===== src/rtl/guess_ctrl.sv =====
`default_nettype none
// ============================================================================
// Module   : guess_ctrl
// Summary  : Control FSM for the guessing game: seeds the secret from the
//            start-button hold time, takes one guess per submit press and
//            drives the hint, win and lose indicators.
// Revision : 1.0 - initial release
// ============================================================================
module guess_ctrl #(
    parameter int HOLD_CYCLES = 25_000_000
) (
    input  logic       clk,
    input  logic       reset,
    input  logic       i_start,
    input  logic       i_submit,
    input  logic       i_over,
    input  logic       i_under,
    input  logic       i_equal,
    input  logic [3:0] i_remain,
    output logic       o_dp_reset,
    output logic       o_inc_actual,
    output logic       o_remain_en,
    output logic       o_ready,
    output logic       o_hint_over,
    output logic       o_hint_under,
    output logic       o_win,
    output logic       o_lose
);

    localparam int                 c_HOLD_W    = $clog2(HOLD_CYCLES + 1);
    localparam logic [c_HOLD_W-1:0] c_HOLD_LOAD = c_HOLD_W'(HOLD_CYCLES - 1);

    typedef enum logic [2:0] {
        S_IDLE    = 3'd0,
        S_CLEAR   = 3'd1,
        S_SEED    = 3'd2,
        S_WAIT    = 3'd3,
        S_COMPARE = 3'd4,
        S_HINT    = 3'd5,
        S_WIN     = 3'd6,
        S_LOSE    = 3'd7
    } state_t;

    state_t              r_state;
    state_t              w_next;
    logic                r_start_q;
    logic                r_submit_q;
    logic [c_HOLD_W-1:0] r_hold;
    logic                r_hint_over;
    logic                r_hint_under;
    logic                w_start_rise;
    logic                w_submit_rise;

    assign w_start_rise  = i_start  & ~r_start_q;
    assign w_submit_rise = i_submit & ~r_submit_q;

    // Edge registers reset high so a button held through reset is not an edge.
    always_ff @(posedge clk) begin
        if (!reset) begin
            r_state      <= S_IDLE;
            r_start_q    <= 1'b1;
            r_submit_q   <= 1'b1;
            r_hold       <= '0;
            r_hint_over  <= 1'b0;
            r_hint_under <= 1'b0;
        end else begin
            r_state    <= w_next;
            r_start_q  <= i_start;
            r_submit_q <= i_submit;

            if (r_state == S_COMPARE && w_next == S_HINT) begin
                r_hold <= c_HOLD_LOAD;
            end else if (r_state == S_HINT && r_hold != '0) begin
                r_hold <= r_hold - 1'b1;
            end

            if (r_state == S_CLEAR) begin
                r_hint_over  <= 1'b0;
                r_hint_under <= 1'b0;
            end else if (r_state == S_COMPARE) begin
                r_hint_over  <= ~i_equal & i_over;
                r_hint_under <= ~i_equal & i_under;
            end
        end
    end

    always_comb begin
        w_next       = r_state;
        o_dp_reset   = 1'b0;
        o_inc_actual = 1'b0;
        o_remain_en  = 1'b0;
        o_ready      = 1'b0;
        o_win        = 1'b0;
        o_lose       = 1'b0;
        case (r_state)
            S_IDLE: begin
                if (w_start_rise) w_next = S_CLEAR;
            end
            S_CLEAR: begin
                o_dp_reset = 1'b1;
                w_next     = S_SEED;
            end
            S_SEED: begin
                o_inc_actual = i_start;
                if (!i_start) w_next = S_WAIT;
            end
            S_WAIT: begin
                o_ready = 1'b1;
                if (w_submit_rise) w_next = S_COMPARE;
            end
            S_COMPARE: begin
                if (i_equal) begin
                    w_next = S_WIN;
                end else begin
                    o_remain_en = 1'b1;
                    // A zero count means the datapath was never cleared; end the game.
                    w_next      = (i_remain <= 4'd1) ? S_LOSE : S_HINT;
                end
            end
            S_HINT: begin
                if (r_hold == '0) w_next = S_WAIT;
            end
            S_WIN: begin
                o_win = 1'b1;
                if (w_start_rise) w_next = S_CLEAR;
            end
            S_LOSE: begin
                o_lose = 1'b1;
                if (w_start_rise) w_next = S_CLEAR;
            end
            default: w_next = S_IDLE;
        endcase
    end

    assign o_hint_over  = r_hint_over;
    assign o_hint_under = r_hint_under;

endmodule
`default_nettype wire


===== config.mk =====
export PLATFORM = asap7
export DESIGN_NAME = guess_ctrl
export DESIGN_NICKNAME = d
export VERILOG_FILES = /design/src/rtl/guess_ctrl.sv
export SDC_FILE = /design/constraint.sdc
export NUM_CORES = 1
export LEC_CHECK = 0
export BUFFER_PORTS_ARGS = -buffer_cell BUFx4_ASAP7_75t_R
export CAP_MARGIN = 15
export CORE_MARGIN = 3
export CORE_UTILIZATION = 59
export CORNER = BC
export CTS_BUF_LIST = BUFx16f_ASAP7_75t_R
export DETAILED_ROUTE_END_ITERATION = 8
export PLACE_DENSITY = 0.81
export SLEW_MARGIN = 30
export SYNTH_ARGS = -nofsm -noshare
export SYNTH_HDL_FRONTEND = slang
export SYNTH_SLANG_ARGS = --single-unit

===== constraint.sdc =====
# times in ps, capacitances in fF
create_clock -name clk -period 295 [get_ports clk]
set_input_delay 29.5 -clock clk [delete_from_list [all_inputs] [get_ports clk]]
set_output_delay 29.5 -clock clk [all_outputs]
set_load 2 [all_outputs]

After elaboration in Yosys (flattened, before gate mapping)
Index checks and enable logic that the tools add are counted.
{"block": "totals", "rom_bits": 0, "ff_bits": 32, "mem_count": 0, "output_inout_bits": 8, "ram_bits": 0, "inputBits": 11, "wordCells": 50, "latch_bits": 0}
{"block": "classes", "eq_ne": 8, "mul": 0, "n_lt_le_gt_ge": 1, "n_reduce_logical": 9, "addsub": 1, "n_mux": 16, "n_shift": 0, "n_bitwise": 8, "div_mod_pow": 0}
{"operator": "25-bit two-way mux", "n": 2}
{"operator": "25-bit zero test", "n": 1}
{"operator": "25-bit nonzero test", "n": 1}
{"operator": "25-bit by 1-bit subtractor with 25-bit output (second input constant)", "n": 1}
{"operator": "3-bit one-hot mux with 6 select lines", "n": 1}
{"operator": "3-bit == test (second input constant)", "n": 5}
{"operator": "3-bit two-way mux", "n": 4}
{"operator": "1-bit two-way mux", "n": 7}
{"operator": "3-bit by 2-bit == test with 1-bit output (second input constant)", "n": 2}
{"operator": "1-bit bitwise AND", "n": 4}
{"operator": "4-bit by 1-bit less-or-equal comparator with 1-bit output (second input constant)", "n": 1}
{"operator": "2-bit two-way mux", "n": 2}
{"operator": "1-bit inverter", "n": 4}
{"operator": "2-bit OR reduction", "n": 2}
{"operator": "3-bit by 1-bit == test with 1-bit output (second input constant)", "n": 1}
{"operator": "3-bit zero test", "n": 1}
{"operator": "3-bit OR reduction", "n": 1}
{"operator": "1-bit logical AND", "n": 2}
{"operator": "2-bit nonzero test", "n": 1}

Depth between registers and ports, before layout
Gate-level depths: netlist of the first run.
{"block": "logic_depth", "ltp_word": 7, "mapped_depth": 9, "ltp_nobuf": 6}

Least setup slack after synthesis of the first run
OpenSTA, ideal clock, no wires.
{"block": "synth_path", "kind": "flip-flop to flip-flop", "start": "reg r_hold[1]", "end": "reg r_hold[23]", "arrival_ps": 203.3, "setup_time_ps": 15.0, "t_required_ps": 280.0, "period_less_slack_ps": 218.3, "n_path_buf": 0, "path_slack_ps": 76.7, "path_stages_with_launch": 7, "cell_sequence": "DFFHQNx1 > AND4x2 > AND3x1 > AND3x2 > AND5x1 > XNOR2x2 > AND2x2"}
{"block": "synth_via", "elab_chain_len": 6, "word_cells_on_any_way": 9, "cone_classes": "add/sub: 1; eq/ne: 1; mux: 2; reduce/logical: 5"}
{"element": "start, declared", "line_no": "48", "source": "logic [c_HOLD_W-1:0] r_hold;"}
{"element": "start signal, assigned", "line_no": "72", "source": "r_hold <= c_HOLD_LOAD;"}
{"element": "start signal, assigned", "line_no": "74", "source": "r_hold <= r_hold - 1'b1;"}
{"element": "25-bit zero test", "line_no": "121", "source": "if (r_hold == '0) w_next = S_WAIT;"}
{"element": "3-bit two-way mux", "line_no": "121"}
{"element": "3-bit one-hot mux with 6 select lines", "line_no": "95", "source": "case (r_state)"}
{"element": "3-bit == test", "line_no": "71", "source": "if (r_state == S_COMPARE && w_next == S_HINT) begin"}
{"element": "1-bit logical AND", "line_no": "71"}
{"element": "2-bit OR reduction (no source line)"}
Several ways; a longest one is shown, not always the timed one.
A chain may end at the register's enable or synchronous reset.

Worst setup path in the final report of the first run
{"block": "layout_path", "start": "reg r_hold[11]", "end": "reg r_hold[3]"}
{"block": "layout_via", "elab_chain_len": 6, "word_cells_on_any_way": 9, "cone_classes": "eq/ne: 1; mux: 3; reduce/logical: 5"}
{"element": "25-bit zero test", "line_no": "121"}
{"element": "3-bit two-way mux", "line_no": "121"}
{"element": "3-bit one-hot mux with 6 select lines", "line_no": "95"}
{"element": "3-bit == test", "line_no": "71"}
{"element": "1-bit logical AND", "line_no": "71"}
{"element": "25-bit two-way mux or 2-bit nonzero test (tied branches)"}
Several ways; a longest one is shown, not always the timed one.

==> results of run 1 <==
==> cells in the mapped netlist, types with 2 or more instances <==
master / instances
AOI211x1: 3
AO21x1: 11
NAND3x1: 2
NAND2x1: 10
OA21x2: 12
OR3x1: 14
INVx2: 2
NOR2x1: 5
BUFx3: 2
XNOR2x2: 6
INVx1: 24
OR4x1: 5
AND4x2: 2
AND2x2: 14
AND5x1: 4
AOI21x1: 7
BUFx6f: 3
BUFx2: 2
AND4x1: 11
AND3x1: 18
DFFHQNx1: 32
OR2x2: 2
OA211x2: 12
==> cell type report <==
class                   count  area (µm²)
clock inverters             3      0.1895
flip-flops and latches     32       9.331
inverters                  26       1.166
clock buffers               5       1.604
fillers                   206       12.50
repair buffers             19       1.910
multi-input cells         148       15.64
well taps                  48       1.400
==> metal layers <==
metal / track usage / up-vias / routed length, µm
M1: - / 802 / -
M2: 0.08089 / 1079 / 204
M6: 0 / 0 / 0
M5: 0.01155 / 0 / 10
M4: 0.01401 / 16 / 50
M3: 0.08108 / 125 / 275
M7: 0 / - / 0
==> power by group through the flow <==
stage	sequential [µW]	combinational (µW)	clock [µW]
after floorplan	171	17.6	0
after global placement	173	20.7	0
after detailed placement	174	20.9	0
after CTS	170	21.0	235
after global routing	170	21.7	241
final	170	21.0	235
==> logic make-up (layout without fill, tap and decap cells) <==
group / Yosys count / in the layout / share of synthesized area
AOI/OAI and AO/OA: 50 / 50 / 0.2068
xor gates and xnor gates: 7 / 7 / 0.04115
and+or+nand+nor: 91 / 91 / 0.3255
buffers and inverters: 35 / 53 / 0.08445
DFF: 32 / 32 / 0.3421
==> flip-flops by register name (all words and copies together), names as in the netlist <==
register / flops
r_submit_q: 1
r_start_q: 1
r_state: 3
o_hint_over: 1
o_hint_under: 1
r_hold: 25
==> metrics by stage <==
| stage | instances | power [µW] | hold WS (ps) |
|---|---|---|---|
| after detailed placement | 273 | 194.5 | 45.69 |
| after CTS | 281 | 426.4 | 19.48 |
| after floorplan | 215 | 189.1 | 31.78 |
| final | 281 | 425.7 | 20.56 |
| after global routing | 281 | 432.1 | 20.32 |
| after global placement | 273 | 194.1 | 44.89 |
==> critical path, cell delays in order (launching register included) <==
cell	delay [ps]
DFFHQNx1	50
AND5x1	41
NAND3x1	14
OR3x1	38
NAND2x1	39
OA21x2	25
OA211x2	18
==> worst max-delay path by stage <==
stage | to | depth (start not counted) | slack, ps
final | r_hold[3] | 6 | 57
after global routing | r_hold[5] | 6 | 51
after CTS | r_hold[3] | 6 | 58
after detailed placement | r_hold[1] | 7 | 57
after global placement | r_hold[5] | 6 | 59
after floorplan | r_hold[23] | 6 | 77
==> impl_results.md, run 1 <==
- Pwr/cell area: 13620 nW/µm²
- Slew margin rel.: 0.7884
- Worst-skew pair later-pin latency: 31 ps
- Leakage: 0.02226 µW
- Post-Place Setup Slack: 57.10 ps
- CTS-repair resized insts: 0
- Port-buffer cells: 17
- Largest net degree at the start of global routing: 20
- Post CTS Setup Buffer Count: 0
- Netlist cell types: 35
- FF-to-FF path depth: 6
- Grt ovf: 0
- Main flop type after synthesis: DFFHQNx1
- Top post-synthesis cells by area: DFFHQNx1 (34%), AND3x1 (5.8%), OA211x2 (5.1%)
- Most frequent cells in the layout: DFFHQNx1 (32), INVx1 (24), AND3x1 (18)
- DRT Pass-1 Iters: 4
- Hold Crit Start: i_start
- CTS Sinks: 32
- Gate power share: 0.049
- Detailed-route DRC error count: 0
- Final HPWL DP: 408.3 µm
- Dpl cell area: 29.45 µm²
- Post-route setup slack: 56.52 ps
- DR iter-0 viols: 57
- Fin util: 0.7143
- Register area share after synthesis: 0.3421
- Final wirelength: 541 µm
- Layout Area Growth over Synthesis: 14.54%
- Hold Path Depth: 3
- Nets: ~240
- Routed via count: 2022
- Clock buffer depth: 2
- Starting density of the core: 0.6237
- Die Area: 163.8 µm²
- Max Cap Viol: 0
- Io pins: 19
- Hold Violations, Final: 0
- Avg WL per Cell: 1.925 µm
- Routability cong.: ~0.54
- Routed vias/inst: 7.196
- Clock period minus worst slack: 238.5 ps
- Finish-stage setup viols: 0
- Most common cell after layout, fill and taps aside: DFFHQNx1
- # rows: 24
- Hold EP: r_start_q
- Max VDD drop: 0.004119 V
- RSZ-0062 raised after global routing: no
- Syn Nets: about 230
- Global-route wire length before repair: 837 µm
- Switching pwr: 90.26 µW
- Root buf cell: BUFx16f
- FF+latch count, synth: 32
- Fin area: 31.24 µm²
- Syn Inst Count: 215
- CTS Hold Bufs: 0
- Clock power share: 0.552
- Core ar.: about 44 µm²
- Number of warning messages in the yosys log: 1
- Worst Max-Slew Pin Slew: slightly below 70 ps
- Flop-to-flop setup slack: 57 ps
- Setup Skew: 2.049 ps
- # diodes: 0
- Sequential share of power: 0.399
- GRT Total Usage: 0.03900
- Crit path from: r_hold[11]
- Int Power: between 300 and 400 µW
- Reg clk slew, reported paths: 8 ps
- Chip height: 12.80 µm
- Num CTS Buffers: 5
- Share of Yosys cell area claimed by the top area cell type: 0.3421
- Mapped cell area: ~27 µm²
- Post-synth top area cell: DFFHQNx1
- Number of global-route vias before repair: 1825
- Share of layout cells above drive strength 1: 0.3476
- Critical Path RT: 318 ps
- Ys async rst share: 0
- Setup crit start kind: flip-flop
- Synth Area per Inst: 0.1269 µm²
- Die Wd: approximately 13 µm
- Tcrit/Tclk final: 0.8084
- RR Startpoint: r_hold[11]
- Setup_tns: 0 ps
- Status: completed
- CTS tree: built
- Data arrival time of the worst path: 261 ps
- Crit path kind: reg -> reg
- Pins Over Slew Limit: 0
- FMAX: approximately 4.2 GHz
- Post-DRT Antenna Nets: 0
- FF-to-FF End: r_hold[3]
- H-tree lvl count: 2
- Switching share of power: 0.2120
- HP Class: in -> reg
- Crit end category: flip-flop
- Maximum fanout along the worst path: 11
No activity file was read; power rests on OpenSTA's default activity.
==> run 2, diff against run 1 <==
- CORE_UTILIZATION: 59 -> 53
- PLACE_DENSITY: 0.81 -> 0.77
- clock period: 295 -> 190 ps (I/O delays scaled with it)
==> run 2 against run 1 <==
Compared with the run above: the flow now finishes with violations (setup timing); via count rose by 16%; clock skew about the same; design area is 21% higher; first-iteration DRC count grew 100%; final cell count is 21% higher; largest cell class unchanged.
==> impl_results.md, run 2 (synthesis gave the netlist of run 1 again) <==
- Status: complete, but fails checks
- Failing checks: setup timing
- HP Class: in -> reg
- Setup crit start kind: flip-flop
- Pwr Total: 672.4 µW (+58%)
- Final wirelength: 660 µm (+22%)
- Io pins: 19 (unchanged)
- GRT Total Usage: 0.04612 (+0.007112)
- DR iter-0 viols: 116 (+100%)
- Die Wd: 13.17 µm (+2.9%)
- Largest net degree at the start of global routing: 20 (unchanged)
- Max VDD drop: 0.006284 V (+53%)
- Chip height: 13.17 µm (+2.9%)
- Core ar.: 48.11 µm² (+10%)
- CTS Sinks: 32 (unchanged)
- Grt ovf: 0 (unchanged)
- H-tree lvl count: 2 (unchanged)
- FMAX: 4.758 GHz (+13%)
- Nets: 301 (+24%)
- Num CTS Buffers: 5 (unchanged)
- # rows: 25 (+4.2%)
- Biggest regs: r_hold (25), r_state (3)
- WL M3: 350 µm (+27%)
- Slew margin rel.: 0.7799 (-0.008478)
- Worst-skew pair later-pin latency: 32 ps (about the same)
- Pwr/cell area: 17750 nW/µm² (+30%)
- Clock buffer depth: 2 (unchanged)
- Crit path kind: reg -> reg
- Routability cong.: 0.5564 (+4.0%)
- Tcrit/Tclk final: 1.106 (+0.2977)
- # diodes: 0 (unchanged)
- Leakage: 0.03174 µW (+43%)
- Most frequent cells in the layout: BUFx3 (54), DFFHQNx1 (30), INVx1 (24)
- Routed M2 length: 225 µm (+10%)
- Max Cap Viol: 0 (unchanged)
- Largest register FFs: 25 (unchanged)
- Hold_ws: 8.444 ps (-12.12 ps)
- Most common cell after layout, fill and taps aside: BUFx3
- Finish-stage setup viols: 26 (+26)
- Crit end category: flip-flop
- Clock period minus worst slack: 210.2 ps (-28.33 ps)
- Worst Max-Slew Pin Slew: 70.43 ps (+2.713 ps)
- Critical Path RT: 209 ps (-109 ps)
- Post-route setup slack: -20.15 ps (-76.67 ps)
- Pins Over Slew Limit: 0 (unchanged)
- Root buf cell: BUFx16f
- RSZ-0062 raised after global routing: yes
- CTS tree: built
- Hold Violations, Final: 0 (unchanged)
- Starting density of the core: 0.5670 (-0.05670)
- Post-DRT Antenna Nets: 0 (unchanged)
- Maximum fanout along the worst path: 9 (-2)
- Setup_tns: -384.5 ps (-384.5 ps)
- Setup Skew: 2.090 ps (+0.04105 ps)
- Finished Layout Cells: 341 (+21%)
- Port-buffer cells: 17 (unchanged)
- Number of global-route vias before repair: 2285 (+25%)
- Layout Area Growth over Synthesis: 38.86%
- CTS Hold Bufs: 0 (unchanged)
- Reg clk slew, reported paths: 8 ps (about the same)
- Routed via count: 2340 (+16%)
- Share of layout cells above drive strength 1: 0.5155 (+0.1678)
- M4 Routed Length: 54 µm (+8.0%)
- Largest reg by FF count: r_hold
- DRT Pass-1 Iters: 4 (unchanged)
- Placed cell count: 320 (+17%)
- Die Area: 173.6 µm² (+5.9%)
- Final HPWL DP: 475.9 µm (+17%)
- Avg WL per Cell: 1.935 µm (+0.53%)
- Detailed-route DRC error count: 0 (unchanged)
- Global-route wire length before repair: 1063 µm (+27%)
- Routed vias/inst: 6.862 (-4.6%)
- Data arrival time of the worst path: 229 ps (-32 ps)
-- run 2: cell types whose count changed in the layout (fill, tap and decap cells not counted), sizes merged --
cell / change
BUF: +58
-- run 2: what timing repair did --
item | 4_1_cts | 5_1_grt
gates cloned | 2 | 0
resized for setup | 10 | 1
setup buffers | 6 | 5
pin swaps | 18 | 3
hold endpoints to repair | 0 | 0
endpoints found under the setup margin | 26 | 26
-- run 2: metrics by stage --
step                      area [µm²]  utilization  setup WS, ps
final                          37.88       0.7873        -20.15
after global routing           37.88       0.7873        -23.92
after CTS                      37.43       0.7779        -17.90
after detailed placement       34.70       0.7212        -25.34
after global placement         34.70       0.7212        -19.47
after floorplan                28.33            -        -20.79
-- run 2: power by group --
group	internal [µW]	leakage [µW]	switching, µW
Sequential	259	0.00532	2.34
Combinational	25.6	0.0247	21.1
Clock	244	0.00173	120
Total	529	0.0317	143
-- run 2: area by class of cell --
cell class / instances / area (µm²)
Fill cell: 222 / 10.24
Tap cell: 50 / 1.458
Clock inverter: 3 / 0.1750
Clock buffer: 5 / 1.604
Inverter: 26 / 1.196
Multi-Input combinational cell: 148 / 16.78
Timing Repair Buffer: 77 / 7.305
Sequential cell: 32 / 9.360
-- run 2: worst max-delay path, cell delays in order (launching register included) --
cell and delay [ps]:
DFFHQNx2 54, AND3x1 17, OA211x2 21, OR5x1 35, AND4x2 19, BUFx4f 20, AO21x1 20, AOI21x1 9
-- run 2: worst paths after layout --
check / from / endpoint / slack, ps / cells after the start
hold / removal: reset / r_start_q / 8 / 2
hold reg to reg: r_hold[20] / r_hold[20] / 47 / 2
setup reg to reg: r_state[0] / r_hold[20] / -20 / 7
setup / recovery: r_state[0] / r_hold[20] / -20 / 7
-- run 2: layer usage --
layer,share of wire,global-route usage
M3,0.53,0.09813
M2,0.34,0.09065
M6,0,0
M7,0,0
M5,0.044,0.01760
M4,0.082,0.01529
